### src/rtl/minor_pkg.sv
// Shared constants, state type and word helpers for the weight serial transmitter.
package minor_pkg;

  localparam int unsigned LENGTH       = 16;
  localparam int unsigned MAX_FEATURES = 15;
  localparam int unsigned FEAT_BITS    = 4;
  localparam int unsigned DATA_WIDTH   = LENGTH * (MAX_FEATURES + 1);

  typedef enum logic [1:0] {IDLE, SHIFT, FIN} tx_state_t;

  typedef logic [LENGTH-1:0] word_t;

  function automatic word_t get_word(logic [DATA_WIDTH-1:0] data, logic [FEAT_BITS-1:0] idx);
    return word_t'(data >> (32'(idx) * LENGTH));
  endfunction

  function automatic logic [FEAT_BITS-1:0] clamp_feat(logic [FEAT_BITS-1:0] f);
    int unsigned fi;
    fi = 32'(f);
    if (fi > MAX_FEATURES) return FEAT_BITS'(MAX_FEATURES);
    return f;
  endfunction

endpackage

### src/rtl/piso_word.sv
// Parallel-load, right-shifting word register; the serial output is bit 0.
module piso_word
  import minor_pkg::*;
(
  input  logic  clk,
  input  logic  rst_n,
  input  logic  load,
  input  logic  shift,
  input  word_t din,
  output logic  dout
);

  word_t sr_q;

  always_ff @(posedge clk or negedge rst_n) begin
    if (!rst_n) begin
      sr_q <= '0;
    end else if (load) begin
      sr_q <= din;
    end else if (shift) begin
      sr_q <= {1'b0, sr_q[LENGTH-1:1]};
    end
  end

  assign dout = sr_q[0];

endmodule

### src/rtl/weight_ser_tx.sv
// Serial weight transmitter: words from index feat down to 0, each LSB first, no gaps.
// Define WEIGHT_SER_TX_PARITY_EN to append an even-parity bit after every word.
module weight_ser_tx
  import minor_pkg::*;
(
  input  logic                  CLK,
  input  logic                  RST,
  input  logic                  START,
  input  logic [FEAT_BITS-1:0]  feat,
  input  logic [DATA_WIDTH-1:0] W,
  output logic                  Q,
  output logic                  Q_VALID,
  output logic                  BUSY,
  output logic                  DONE
);

`ifdef WEIGHT_SER_TX_PARITY_EN
  localparam int unsigned LastBit = LENGTH;
`else
  localparam int unsigned LastBit = LENGTH - 1;
`endif
  localparam int unsigned BitW = $clog2(LastBit + 1);

  tx_state_t             state_q;
  logic [DATA_WIDTH-1:0] shadow_q;
  logic [FEAT_BITS-1:0]  word_idx_q;
  logic [BitW-1:0]       bit_idx_q;
  logic [FEAT_BITS-1:0]  last_idx;
  logic                  word_end;
  logic                  piso_load;
  logic                  piso_shift;
  word_t                 piso_din;

  assign last_idx = clamp_feat(feat);
  assign word_end = (bit_idx_q == BitW'(LastBit));

  // The shifter is loaded one edge ahead so Q is a flop output with no added latency;
  // loading zero at frame end keeps Q low outside SHIFT.
  always_comb begin
    piso_load  = 1'b0;
    piso_shift = 1'b0;
    piso_din   = '0;
    unique case (state_q)
      IDLE: begin
        if (START) begin
          piso_load = 1'b1;
          piso_din  = get_word(W, last_idx);
        end
      end
      SHIFT: begin
        if (word_end) begin
          piso_load = 1'b1;
          if (word_idx_q != '0) piso_din = get_word(shadow_q, word_idx_q - 1'b1);
        end
`ifdef WEIGHT_SER_TX_PARITY_EN
        else if (bit_idx_q == BitW'(LENGTH - 1)) begin
          piso_load = 1'b1;
          piso_din  = word_t'(^get_word(shadow_q, word_idx_q));
        end
`endif
        else begin
          piso_shift = 1'b1;
        end
      end
      default: ;
    endcase
  end

  always_ff @(posedge CLK or negedge RST) begin
    if (!RST) begin
      state_q    <= IDLE;
      shadow_q   <= '0;
      word_idx_q <= '0;
      bit_idx_q  <= '0;
      Q_VALID    <= 1'b0;
      BUSY       <= 1'b0;
      DONE       <= 1'b0;
    end else begin
      DONE <= 1'b0;
      unique case (state_q)
        IDLE: begin
          if (START) begin
            shadow_q   <= W;
            word_idx_q <= last_idx;
            bit_idx_q  <= '0;
            Q_VALID    <= 1'b1;
            BUSY       <= 1'b1;
            state_q    <= SHIFT;
          end
        end
        SHIFT: begin
          if (word_end) begin
            bit_idx_q <= '0;
            if (word_idx_q == '0) begin
              state_q <= FIN;
              Q_VALID <= 1'b0;
              DONE    <= 1'b1;
            end else begin
              word_idx_q <= word_idx_q - 1'b1;
            end
          end else begin
            bit_idx_q <= bit_idx_q + 1'b1;
          end
        end
        FIN: begin
          state_q <= IDLE;
          BUSY    <= 1'b0;
        end
        default: state_q <= IDLE;
      endcase
    end
  end

  piso_word u_piso (
    .clk   (CLK),
    .rst_n (RST),
    .load  (piso_load),
    .shift (piso_shift),
    .din   (piso_din),
    .dout  (Q)
  );

endmodule

### config.mk
export PLATFORM = ihp-sg13g2
export DESIGN_NAME = weight_ser_tx
export DESIGN_NICKNAME = d
export VERILOG_FILES = /design/src/rtl/minor_pkg.sv /design/src/rtl/piso_word.sv /design/src/rtl/weight_ser_tx.sv
export SDC_FILE = /design/constraint.sdc
export NUM_CORES = 1
export LEC_CHECK = 0
export ABC_CLOCK_PERIOD_IN_PS = 1500
export BUFFER_PORTS_ARGS = -buffer_cell sg13g2_buf_4
export CAP_MARGIN = 40
export CORE_MARGIN = 35
export CORE_UTILIZATION = 50
export CTS_CLUSTER_SIZE = 6
export DETAILED_ROUTE_END_ITERATION = 6
export PLACE_DENSITY_LB_ADDON = 0.05
export SKIP_CTS_REPAIR_TIMING = 1
export SYNTH_ARGS = -nofsm -noshare
export SYNTH_HDL_FRONTEND = slang
export SYNTH_HIERARCHICAL = 1
export SYNTH_SLANG_ARGS = --single-unit
### constraint.sdc
create_clock -name CLK -period 1.5 [get_ports CLK]
set_input_delay 0.15 -clock CLK [delete_from_list [all_inputs] [get_ports CLK]]
set_output_delay 0.15 -clock CLK [all_outputs]
set_load 0.005 [all_outputs]
======== Word level (Yosys, flattened, before mapping) ========
Index checks and enable logic that the tools add are counted.
operators by class
  shifts and indexed selects .............. 2
  muxes and demuxes ....................... 30
  $add $sub $neg .......................... 2
  reductions and logical operators ........ 12
  eq/ne operators ......................... 7
operators by type and width
  cell                                               number
  right shift 256 x 8 -> 16 bit                      2
  two-way mux 16 bit                                 5
  one-hot mux 16 bit (2 select lines)                1
  two-way mux 4 bit                                  5
  one-hot mux 4 bit (2 select lines)                 2
  two-way mux 1 bit                                  10
  inequality test 2 bit (second input constant)      4
  AND reduction 4 bit                                2
  two-way mux 2 bit                                  3
  one-hot mux 1 bit (2 select lines)                 3
  AND reduction 2 bit                                3
  nonzero test 2 bit                                 3
  adder 4 x 1 -> 4 bit (second input constant)       1
  == test 4 bit (second input constant)              1
  zero test 4 bit                                    1
  one-hot mux 2 bit (2 select lines)                 1
  nonzero test 4 bit                                 1
  subtractor 4 x 1 -> 4 bit (second input constant)  1
  AND reduction 3 bit                                1
  == test 2 x 1 -> 1 bit (second input constant)     1
  == test 2 bit (second input constant)              1
  zero test 2 bit                                    1
storage, ports and cells
  flip-flop bits (word level) ............. 285
  word-level logic and storage cells ...... 61

======== Depth between registers and ports, before layout ========
Gate-level depths: netlist of the first run.
  word-level depth ........................ 6
  gate-level depth with buffers ........... 11
  mapped depth without buffers ............ 7

======== Modules after synthesis ========
The synthesis of the first run kept the hierarchy.
modules (own cells, without submodules)
  module         area an instance (um^2)  cells an instance  times used
  weight_ser_tx  25,884.9                 1,075              1
  piso_word      1,484.2                  53                 1

======== Least setup slack after synthesis of the first run ========
No wires, ideal clock.
  path type ............................... register to register
  start ................................... register state_q[0]
  end ..................................... register u_piso.sr_q[11]
  setup time .............................. 0.122 ns
  buffers on the path ..................... 5
  arrival ................................. 1.089 ns
  slack ................................... 0.289 ns
  cell stages (with the launch flop) ...... 10
  cell sequence ........................... dfrbpq_1 -> buf_16 -> nor2b_1 -> buf_8 -> nand2_2 -> buf_4 -> nand2_1 -> buf_4 -> buf_4 -> mux2_1
between the ends
  longest elaborated chain between the ends .. 3
  elaborated cells between the ends (all ways) .. 7
  those cells by class .................... eq/ne (1); mux (4); reduce/logical (2)
RTL lines
  item                                                              line                 text
  start, declared                                                   weight_ser_tx.sv:24  tx_state_t state_q;
  start signal, assigned                                            weight_ser_tx.sv:71  state_q <= IDLE;
  start signal, assigned                                            weight_ser_tx.sv:88  state_q <= SHIFT;
  start signal, assigned                                            weight_ser_tx.sv:95  state_q <= FIN;
  == test 2 x 1 -> 1 bit / zero test 2 bit (equally long branches)  weight_ser_tx.sv:43  unique case (state_q)
  one-hot mux 1 bit (2 select lines) *                              weight_ser_tx.sv:43
  named net piso_load                                               weight_ser_tx.sv:30  logic piso_load;
  two-way mux 16 bit / nonzero test 2 bit (equally long branches)   -
  end signal, assigned                                              piso_word.sv:19      sr_q <= din;
  end signal, assigned                                              piso_word.sv:21      sr_q <= {1'b0, sr_q[LENGTH-1:1]};
  end, declared                                                     piso_word.sv:13      word_t sr_q;
Mark *: on every way through the listed nets, which the timed path passes. The rest lies on a longest branch.
A chain may end at the register's enable or synchronous reset.

======== Worst setup path in the final report of the first run ========
  start ................................... register word_idx_q[3]
  end ..................................... register u_piso.sr_q[3]
between the ends
  longest elaborated chain between the ends .. 6
  elaborated cells between the ends (all ways) .. 7
  those cells by class .................... add/sub (1); shift (1); mux (4); reduce/logical (1)
RTL lines
  item                                   line                 text
  start, declared                        weight_ser_tx.sv:26  logic [FEAT_BITS-1:0] word_idx_q;
  start signal, assigned                 weight_ser_tx.sv:84  word_idx_q <= last_idx;
  start signal, assigned                 weight_ser_tx.sv:99  word_idx_q <= word_idx_q - 1'b1;
  subtractor 4 x 1 -> 4 bit              weight_ser_tx.sv:53  if (word_idx_q != '0) piso_din = get_word(shadow_q, word_idx_q - 1'b1);
  right shift 256 x 8 -> 16 bit          minor_pkg.sv:14      return word_t'(data >> (32'(idx) * LENGTH));
  two-way mux 16 bit *                   weight_ser_tx.sv:53
  two-way mux 16 bit *                   weight_ser_tx.sv:51  if (word_end) begin
  one-hot mux 16 bit (2 select lines) *  weight_ser_tx.sv:43
  named net piso_din[3]                  weight_ser_tx.sv:32  word_t piso_din;
  two-way mux 16 bit *                   piso_word.sv:18      end else if (load) begin
Marks and branches as above.

==> results of run 1 <==
-- state kept, by name (all words and copies together) (netlist names) --
name / cells
BUSY: 1
Q_VALID: 1
DONE: 1
shadow_q: 240
word_idx_q: 4
bit_idx_q: 4
u_piso/sr_q: 16
state_q: 2
-- metrics by stage --
| stage | util, % | worst slack [ns] | power, W |
|---|---|---|---|
| after floorplan | - | 0.2894 | 0.02254 |
| after global placement | 59.07 | 0.04984 | 0.02487 |
| after detailed placement | 59.07 | 0.004985 | 0.02494 |
| after CTS | 63.52 | -0.01129 | 0.03233 |
| after global routing | 69.25 | 0.002781 | 0.03401 |
| final | 69.25 | 0.08690 | 0.03278 |
-- worst paths after layout --
path	depth (start not counted)	slack (ns)	to	from
min	2	0.03	shadow_q[130]$_DFFE_PN0P_	W[130]
min reg2reg	2	0.31	shadow_q[140]$_DFFE_PN0P_	shadow_q[140]$_DFFE_PN0P_
max	6	0.09	u_piso/sr_q[3]$_DFFE_PN0P_	word_idx_q[3]$_DFFE_PN0P_
min in group asynchronous	2	0.18	shadow_q[141]$_DFFE_PN0P_	RST
max reg2reg	6	0.09	u_piso/sr_q[3]$_DFFE_PN0P_	word_idx_q[3]$_DFFE_PN0P_
max in group asynchronous	4	0.84	shadow_q[78]$_DFFE_PN0P_	RST
-- worst reg2reg max path, stage delays in order, from the launching register on --
cell,delay (ns)
dfrbpq_1,0.26
buf_1,0.24
nor2_2,0.16
nand2b_2,0.21
or3_1,0.18
o21ai_1,0.13
mux2_1,0.12
-- Yosys cell counts, types with 12 or more instances --
master / instances / share of area, %
nor2b_1: 14 / 0.46
buf_8: 37 / 3.2
nand3_1: 12 / 0.40
and2_1: 14 / 0.46
buf_4: 21 / 1.1
mux4_1: 83 / 12
o21ai_1: 65 / 2.2
nor2_1: 27 / 0.72
inv_1: 19 / 0.38
a22oi_1: 31 / 1.2
dfrbpq_1: 269 / 48
nand2b_1: 21 / 0.70
a221oi_1: 31 / 1.6
mux2_1: 325 / 22
a21oi_1: 24 / 0.80
buf_2: 31 / 1.0
nand2_1: 38 / 1.0
-- report_power, final --
| group | internal [W] | switching [W] |
|---|---|---|
| clock | 0.00506 | 0.00234 |
| combinational | 0.00577 | 0.00394 |
| sequential | 0.0143 | 0.00133 |
| total | 0.0252 | 0.00762 |
-- kinds of logic after synthesis --
| kind of cell | after synthesis | share of synthesized area [%] |
|---|---|---|
| multiplexers | 414 | 33.54 |
| buffers and inverters | 126 | 7.021 |
| AND/OR/NAND/NOR | 158 | 5.005 |
| AO/OA/AOI/OAI | 161 | 6.287 |
| flip-flops | 269 | 48.15 |
-- per-layer routing --
layer   track usage, %  share of wire, %  wire, µm
Metal3           16.86                46     34040
Metal5               0                 0         0
Metal4               0               3.0      2223
Metal2           23.02                51     38350
-- final cells by class --
type                    instances  area [µm²]
fillers                      2243       16570
clock buffers                  57        2390
clock inverters                 1       5.443
multi-input cells             733       12280
flip-flops and latches        269       13180
inverters                      24       139.7
repair buffers                688        9328
==> flow_summary_export.csv, run 1 <==
group,metric,value,unit
outcome,outcome,"finished clean",
setup_path,cp_slowest_cell,"dfrbpq_1",
drt,vias,11704,
yosys,netlist_area,0.02737,mm²
timing,tns,0,ns
global_route,grt_pass1_vias,11970,
place,place_inst,1528,
setup_path,slowest_delay,0.26,ns
clock_tree,cts_tree,"done",
global_route,overflow,0,
yosys,yosys_warnings,4,
drt,antenna_left,0,
setup_path,worst_setup_path_end_kind,"flop",
global_route,grt_first_pass_wirelength,101.4,mm
drt,detail_route.wirelength,74.62,mm
setup_path,path_cells,"buf_1, nor2_2, nand2b_2, or3_1, o21ai_1, mux2_1",
global_route,track_usage,9.842,%
layout,area_delta_synth_final,36.38,%
clock_tree,cts_root_buf,"buf_8",
clock_tree,clock_path_buffers,3,
layout,final_area,0.03733,mm²
floorplan,die_area,0.09239,mm²
setup_path,crit_type,"reg2reg",
setup_path,startpoint_type,"flop",
layout,diodes,0,
global_route,antenna_found_initial,0,
floorplan,dieWidth,304.0,µm
layout,final_cells,1772,
clock_tree,clkSinkCount,269,
timing,hold_violations,0,
drt,drc,0,
place,port_buffers,266,
yosys,ys_types,34,
clock_tree,clk_latency,0.32,ns
yosys,yosysSeqAreaShare,48.15,%
place,dp_hpwl,59.21,mm
setup_path,cp_data_arrival_time,1.61,ns
floorplan,io_pins,267,
drt,drtPass1Iterations,4,
timing,rsz0062_at_grt,"no",
floorplan,tapCellCount,0,
timing,drv_fanout,0,
drt,drt_iter0_markers,561,
clock_tree,cts_buffers,54,
power_and_ir_drop,powerDensity,878.1,mW/mm²
timing,final.min_clock_period,1.413,ns
drt,routed_via_density,6.605,
clock_tree,clk_pin_slew,0.02,ns
floorplan,dieHeight,304.0,µm
setup_path,cp_max_fo,8,
floorplan,initial_utilization,50.78,%
timing,max_freq,707.7,MHz
setup_path,crit_buf_inv,1,
timing,worst_pin_slew,0.2961,ns
drt,wl_per_cell,42.11,µm
layout,final_common_cell,"mux2_1",
yosys,synth-main-ff-cell,"dfrbpq_1",
place,placed_area,0.03184,mm²
run,cap_viol_max_count,0,
floorplan,coreArea,0.05390,mm²
place,gp_congestion,0.5718,
timing,period_share,94.21,%
yosys,postSynthAreaPerCell,24.26,µm²
yosys,ys_ff_latch,269,
setup_path,cp.required,1.70,ns
clock_tree,h-tree-depth,3,
timing,finalMaxSlewViolations,0,
layout,nets,2033,
setup_path,worst_path_dominant_cell_family,"simple AND/OR/NAND/NOR gates",
timing,max_slew_margin,88.19,%
power_and_ir_drop,leakage,1429,nW
floorplan,num_rows,61,
power_and_ir_drop,worst_ir_drop_vdd,0.02482,V
timing,setup_viol,0,
timing,finClkSkew,0.008785,ns
layout,drive_gt1_share,25.34,%
yosys,syn_nets,1391,
yosys,syn_inst,1128,
timing,fin_hold_ws,0.02552,ns
layout,final_cell_mix,"mux2_1 (325), buf_4 (290), dfrbpq_1 (267)",
min_path,hp-class,"in2reg",
global_route,grt_start_max_net_pins,9,
(Power assumes the default switching activity.)
==> run 2, diff against run 1 <==
REMOVE_ABC_BUFFERS = 1   (was unset)
==> run 2 against run 1 <==
Utilization fell by 1.2 points. Register-to-register slack is essentially flat. Combinational power decreased by 2%. Critical path type unchanged. Non-clock buffer count fell by 38. First-iteration DRC count is 1.6% lower. Global-route usage decreased by 0.22 points. Via count shrank 3.4%. Die area is the same.
==> flow_summary_export.csv, run 2 (synthesis gave the netlist of run 1 again) <==
group,metric,value,unit
layout,final_area,0.03670,mm²
floorplan,coreArea,0.05390,mm²
clock_tree,cts_root_buf,"buf_8",
setup_path,cp.required,1.70,ns
setup_path,cp_slowest_cell,"dfrbpq_1",
setup_path,crit_buf_inv,2,
setup_path,slowest_delay,0.26,ns
timing,fin_hold_ws,0.02017,ns
power_and_ir_drop,leakage,1447,nW
setup_path,r2r_setup_slack,0.07,ns
clock_tree,clock_path_buffers,3,
global_route,antenna_found_initial,0,
layout,register_area,0.01318,mm²
timing,max_slew_margin,87.07,%
power_and_ir_drop,powerDensity,888.2,mW/mm²
global_route,grt_start_max_net_pins,9,
layout,top_register,"shadow_q",
layout,area_delta_synth_final,34.09,%
layout,final_common_cell,"mux2_1",
layout,diodes,0,
drt,wl_per_cell,41.59,µm
place,dp_hpwl,57.33,mm
outcome,outcome,"finished clean",
setup_path,cp_max_fo,6,
place,placed_area,0.03175,mm²
timing,rsz0062_at_grt,"no",
clock_tree,cts_tree,"done",
global_route,overflow,0,
clock_tree,cts_buffers,54,
timing,tns,0,ns
clock_tree,clk_latency,0.32,ns
drt,antenna_left,0,
setup_path,crit_top_cell,"o21ai_1",
timing,period_share,95.09,%
floorplan,die_area,0.09239,mm²
power_and_ir_drop,finalPower,0.03260,W
global_route,grt_pass1_vias,11966,
drt,detail_route.wirelength,72.13,mm
clock_tree,h-tree-depth,3,
drt,drtPass1Iterations,5,
floorplan,num_rows,61,
floorplan,dieHeight,304.0,µm
drt,vias,11302,
layout,final_cell_mix,"mux2_1 (325), buf_4 (279), dfrbpq_1 (269)",
min_path,hp-class,"in2reg",
floorplan,io_pins,267,
layout,nets,1995,
layout,reg_top3,"shadow_q x240, u_piso/sr_q x16",
layout,largest_reg_flops,240,
layout,fill_cells,2335,
layout,drive_gt1_share,25.32,%
layout,multiInputGateArea,0.01228,mm²
timing,final.min_clock_period,1.426,ns
floorplan,initial_utilization,50.78,%
power_and_ir_drop,worst_ir_drop_vdd,0.01907,V
global_route,grt_first_pass_wirelength,99.78,mm
clock_tree,clkSinkCount,269,
timing,max_freq,701.1,MHz
global_route,track_usage,9.618,%
setup_path,crit_type,"reg2reg",
timing,worst_pin_slew,0.3241,ns
setup_path,ff2ff_path_depth,8,
setup_path,path_cells,"nor2b_2, buf_2, buf_1, a221oi_1, nor3_1, o21ai_1, o21ai_1, mux2_1",
setup_path,cp_data_arrival_time,1.62,ns
timing,finClkSkew,0.01114,ns
floorplan,tapCellCount,0,
run,cap_viol_max_count,0,
timing,drv_fanout,0,
setup_path,startpoint_type,"flop",
timing,hold_violations,0,
min_path,hold_depth,3,
timing,finalMaxSlewViolations,0,
floorplan,dieWidth,304.0,µm
drt,drt_iter0_markers,552,
place,gp_congestion,0.5627,
drt,routed_via_density,6.518,
setup_path,worst_path_dominant_cell_family,"buffers and inverters",
clock_tree,clk_pin_slew,0.02,ns
setup_path,cp.depth,8,
setup_path,worst_setup_path_end_kind,"flop",
timing,setup_viol,0,
drt,drc,0,
place,port_buffers,266,
-- run 2: power breakdown --
group	internal (W)	switching, W
clock	0.00506	0.00236
sequential	0.0143	0.00133
combinational	0.00561	0.00391
-- run 2: per-layer routing --
metal	GRT usage (%)	wire (µm)	vias up
Metal4	0.06328	1360	0
Metal5	0	0	-
Metal3	16.59	33360	179
Metal2	22.29	37400	5358
Metal1	-	-	5765
-- run 2: path summary, 6_finish.rpt --
| kind | from | endpoint |
|---|---|---|
| max | word_idx_q[0]$_DFFE_PN0P_ | u_piso/sr_q[13]$_DFFE_PN0P_ |
| min in group asynchronous | RST | shadow_q[45]$_DFFE_PN0P_ |
| min | W[129] | shadow_q[129]$_DFFE_PN0P_ |
| max in group asynchronous | RST | shadow_q[17]$_DFFE_PN0P_ |
| min reg2reg | BUSY$_DFFE_PN0P_ | BUSY$_DFFE_PN0P_ |
| max reg2reg | word_idx_q[0]$_DFFE_PN0P_ | u_piso/sr_q[13]$_DFFE_PN0P_ |
-- run 2: metrics by stage --
stage	cells	utilization, %	setup slack [ns]
finish	1734	68.09	0.07367
global route	1734	68.09	0.0006571
CTS	1579	63.35	0.05713
detailed placement	1521	58.90	0.06714
global placement	1521	58.90	0.08203
floorplan	1026	-	-5.473
-- run 2: cell type report --
type / instances / area share [%]
sequential: 269 / 35.91
multi-input combinational: 733 / 33.46
timing repair buffer: 650 / 23.73
clock buffer: 57 / 6.511
inverter: 24 / 0.3807
clock inverter: 1 / 0.01483
-- run 2: worst reg2reg max path, stage by stage (launching register included) --
cell,delay (ns)
dfrbpq_1,0.26
nor2b_2,0.19
buf_2,0.18
buf_1,0.16
a221oi_1,0.11
nor3_1,0.10
o21ai_1,0.10
o21ai_1,0.11
mux2_1,0.10
==> run 3, diff against run 2 <==
CORE_MARGIN = 22   (was 35)
==> run 3 against run 2 <==
Routed wire length shrank 4.8%. Global-route usage grew 1.5 points. Fmax shrank 3.6%. Largest power group unchanged. Non-clock buffer count grew 22. Worst hold slack gained 0.0096 ns. Clock power is essentially flat. Critical path depth is the same. Combinational power grew 2%. Count of clock-buffer cells in the layout is the same. Sequential power is essentially flat.
==> flow_summary_export.csv, run 3 (synthesis gave the netlist of run 1 again) <==
group,metric,value,unit
timing,period_share,98.67,%
global_route,grt_start_max_net_pins,9,
drt,drc,0,
drt,antenna_left,0,
setup_path,startpoint_type,"flop",
layout,diodes,0,
clock_tree,clock_path_buffers,3,
power_and_ir_drop,powerDensity,875.2,mW/mm²
drt,drtPass1Iterations,5,
clock_tree,clkSinkCount,269,
global_route,grt_first_pass_wirelength,96.09,mm
timing,hold_violations,0,
timing,tns,0,ns
layout,area_delta_synth_final,36.53,%
setup_path,reg2reg_from,"word_idx_q[0]$_DFFE_PN0P_",
clock_tree,clk_pin_slew,0.02,ns
clock_tree,clk_latency,0.32,ns
min_path,whs_endpoint,"shadow_q[127]$_DFFE_PN0P_",
clock_tree,h-tree-depth,3,
drt,wl_per_cell,39.10,µm
setup_path,cp-startpoint,"word_idx_q[0]$_DFFE_PN0P_",
floorplan,tapCellCount,0,
setup_path,r2r_setup_slack,0.02,ns
drt,vias,11428,
place,gp_congestion,0.5452,
min_path,hp-class,"in2reg",
clock_tree,cts_tree,"done",
timing,max_slew_margin,84.45,%
drt,detail_route.wirelength,68.65,mm
timing,rsz0062_at_grt,"yes",
min_path,hp-start,"W[127]",
setup_path,ff2ff_path_depth,8,
layout,utilization,69.33,%
timing,fin_hold_ws,0.02977,ns
global_route,grt_pass1_vias,11933,
floorplan,io_pins,267,
layout,nets,2017,
layout,reg_top3,"shadow_q x240, u_piso/sr_q x16",
layout,final_common_cell,"mux2_1",
floorplan,dieWidth,278.0,µm
drt,routed_via_density,6.508,
layout,final_cell_mix,"mux2_1 (325), buf_4 (285), dfrbpq_1 (268)",
floorplan,die_area,0.07726,mm²
drt,drt_iter0_markers,575,
setup_path,cp.required,1.69,ns
setup_path,reg2reg_to,"u_piso/sr_q[14]$_DFFE_PN0P_",
setup_path,worst_setup_path_end_kind,"flop",
run,cap_viol_max_count,0,
timing,worst_pin_slew,0.3899,ns
timing,max_freq,675.6,MHz
timing,finClkSkew,0.01163,ns
global_route,antenna_found_initial,0,
min_path,hold_depth,2,
timing,final.min_clock_period,1.480,ns
power_and_ir_drop,leakage,1429,nW
timing,setup_viol,0,
place,port_buffers,266,
outcome,outcome,"finished clean",
floorplan,coreArea,0.05390,mm²
timing,drv_fanout,0,
setup_path,cp_data_arrival_time,1.67,ns
place,dp_hpwl,53.60,mm
timing,finalMaxSlewViolations,0,
layout,fill_cells,2262,
floorplan,initial_utilization,50.78,%
setup_path,crit_type,"reg2reg",
clock_tree,cts_buffers,54,
layout,drive_gt1_share,25.63,%
layout,top_register,"shadow_q",
power_and_ir_drop,worst_ir_drop_vdd,0.01403,V
floorplan,num_rows,61,
floorplan,dieHeight,278.0,µm
layout,largest_reg_flops,240,
global_route,overflow,0,
global_route,track_usage,11.10,%
setup_path,cp_max_fo,8,
clock_tree,cts_root_buf,"buf_8",
run 3: metrics by stage:
| stage | worst slack, ns | total power [W] | cells | area [µm²] |
|---|---|---|---|---|
| after floorplan | -5.473 | 0.02227 | 1026 | 25590 |
| after global placement | 0.08193 | 0.02486 | 1506 | 31850 |
| after detailed placement | 0.05387 | 0.02494 | 1506 | 31850 |
| after CTS | 0.03105 | 0.03235 | 1564 | 34250 |
| after global routing | -0.05952 | 0.03394 | 1756 | 37370 |
| final | 0.01990 | 0.03271 | 1756 | 37370 |
run 3: area by class of cell:
cell class                 count  area, µm²  share of cell area [%]
timing repair buffer         672       9377                   25.09
sequential                   269      13180                   35.27
clock inverter                 1      5.443                 0.01457
multi-input combinational    733      12270                   32.85
clock buffer                  57       2390                   6.394
inverter                      24      143.3                  0.3836
run 3: worst max-delay path, cell delays in order, from the launching register on:
cell	delay (ns)
dfrbpq_1	0.23
buf_2	0.18
buf_1	0.21
and2_1	0.13
a21oi_1	0.04
a221oi_1	0.18
nor4_1	0.09
o21ai_1	0.16
mux2_1	0.13
run 3: where the power goes:
part,internal [W],switching (W)
sequential,0.0143,0.00130
combinational,0.00572,0.00396
clock,0.00506,0.00234
total,0.0251,0.00760
run 3: how the worst max path moves through the flow:
stage                                        endpoint
after floorplan           u_piso/sr_q[13]$_DFFE_PN0P_
after global placement    u_piso/sr_q[14]$_DFFE_PN0P_
after detailed placement  u_piso/sr_q[14]$_DFFE_PN0P_
after CTS                 u_piso/sr_q[14]$_DFFE_PN0P_
after global routing      u_piso/sr_q[15]$_DFFE_PN0P_
final                     u_piso/sr_q[14]$_DFFE_PN0P_
run 3: routing by layer:
| metal | wire length (µm) | track usage (%) | part of all wire [%] |
|---|---|---|---|
| Metal5 | 31 | 0 | 0.045 |
| Metal4 | 1243 | 0.1063 | 1.8 |
| Metal3 | 32360 | 19.30 | 47 |
| Metal2 | 35010 | 25.58 | 51 |
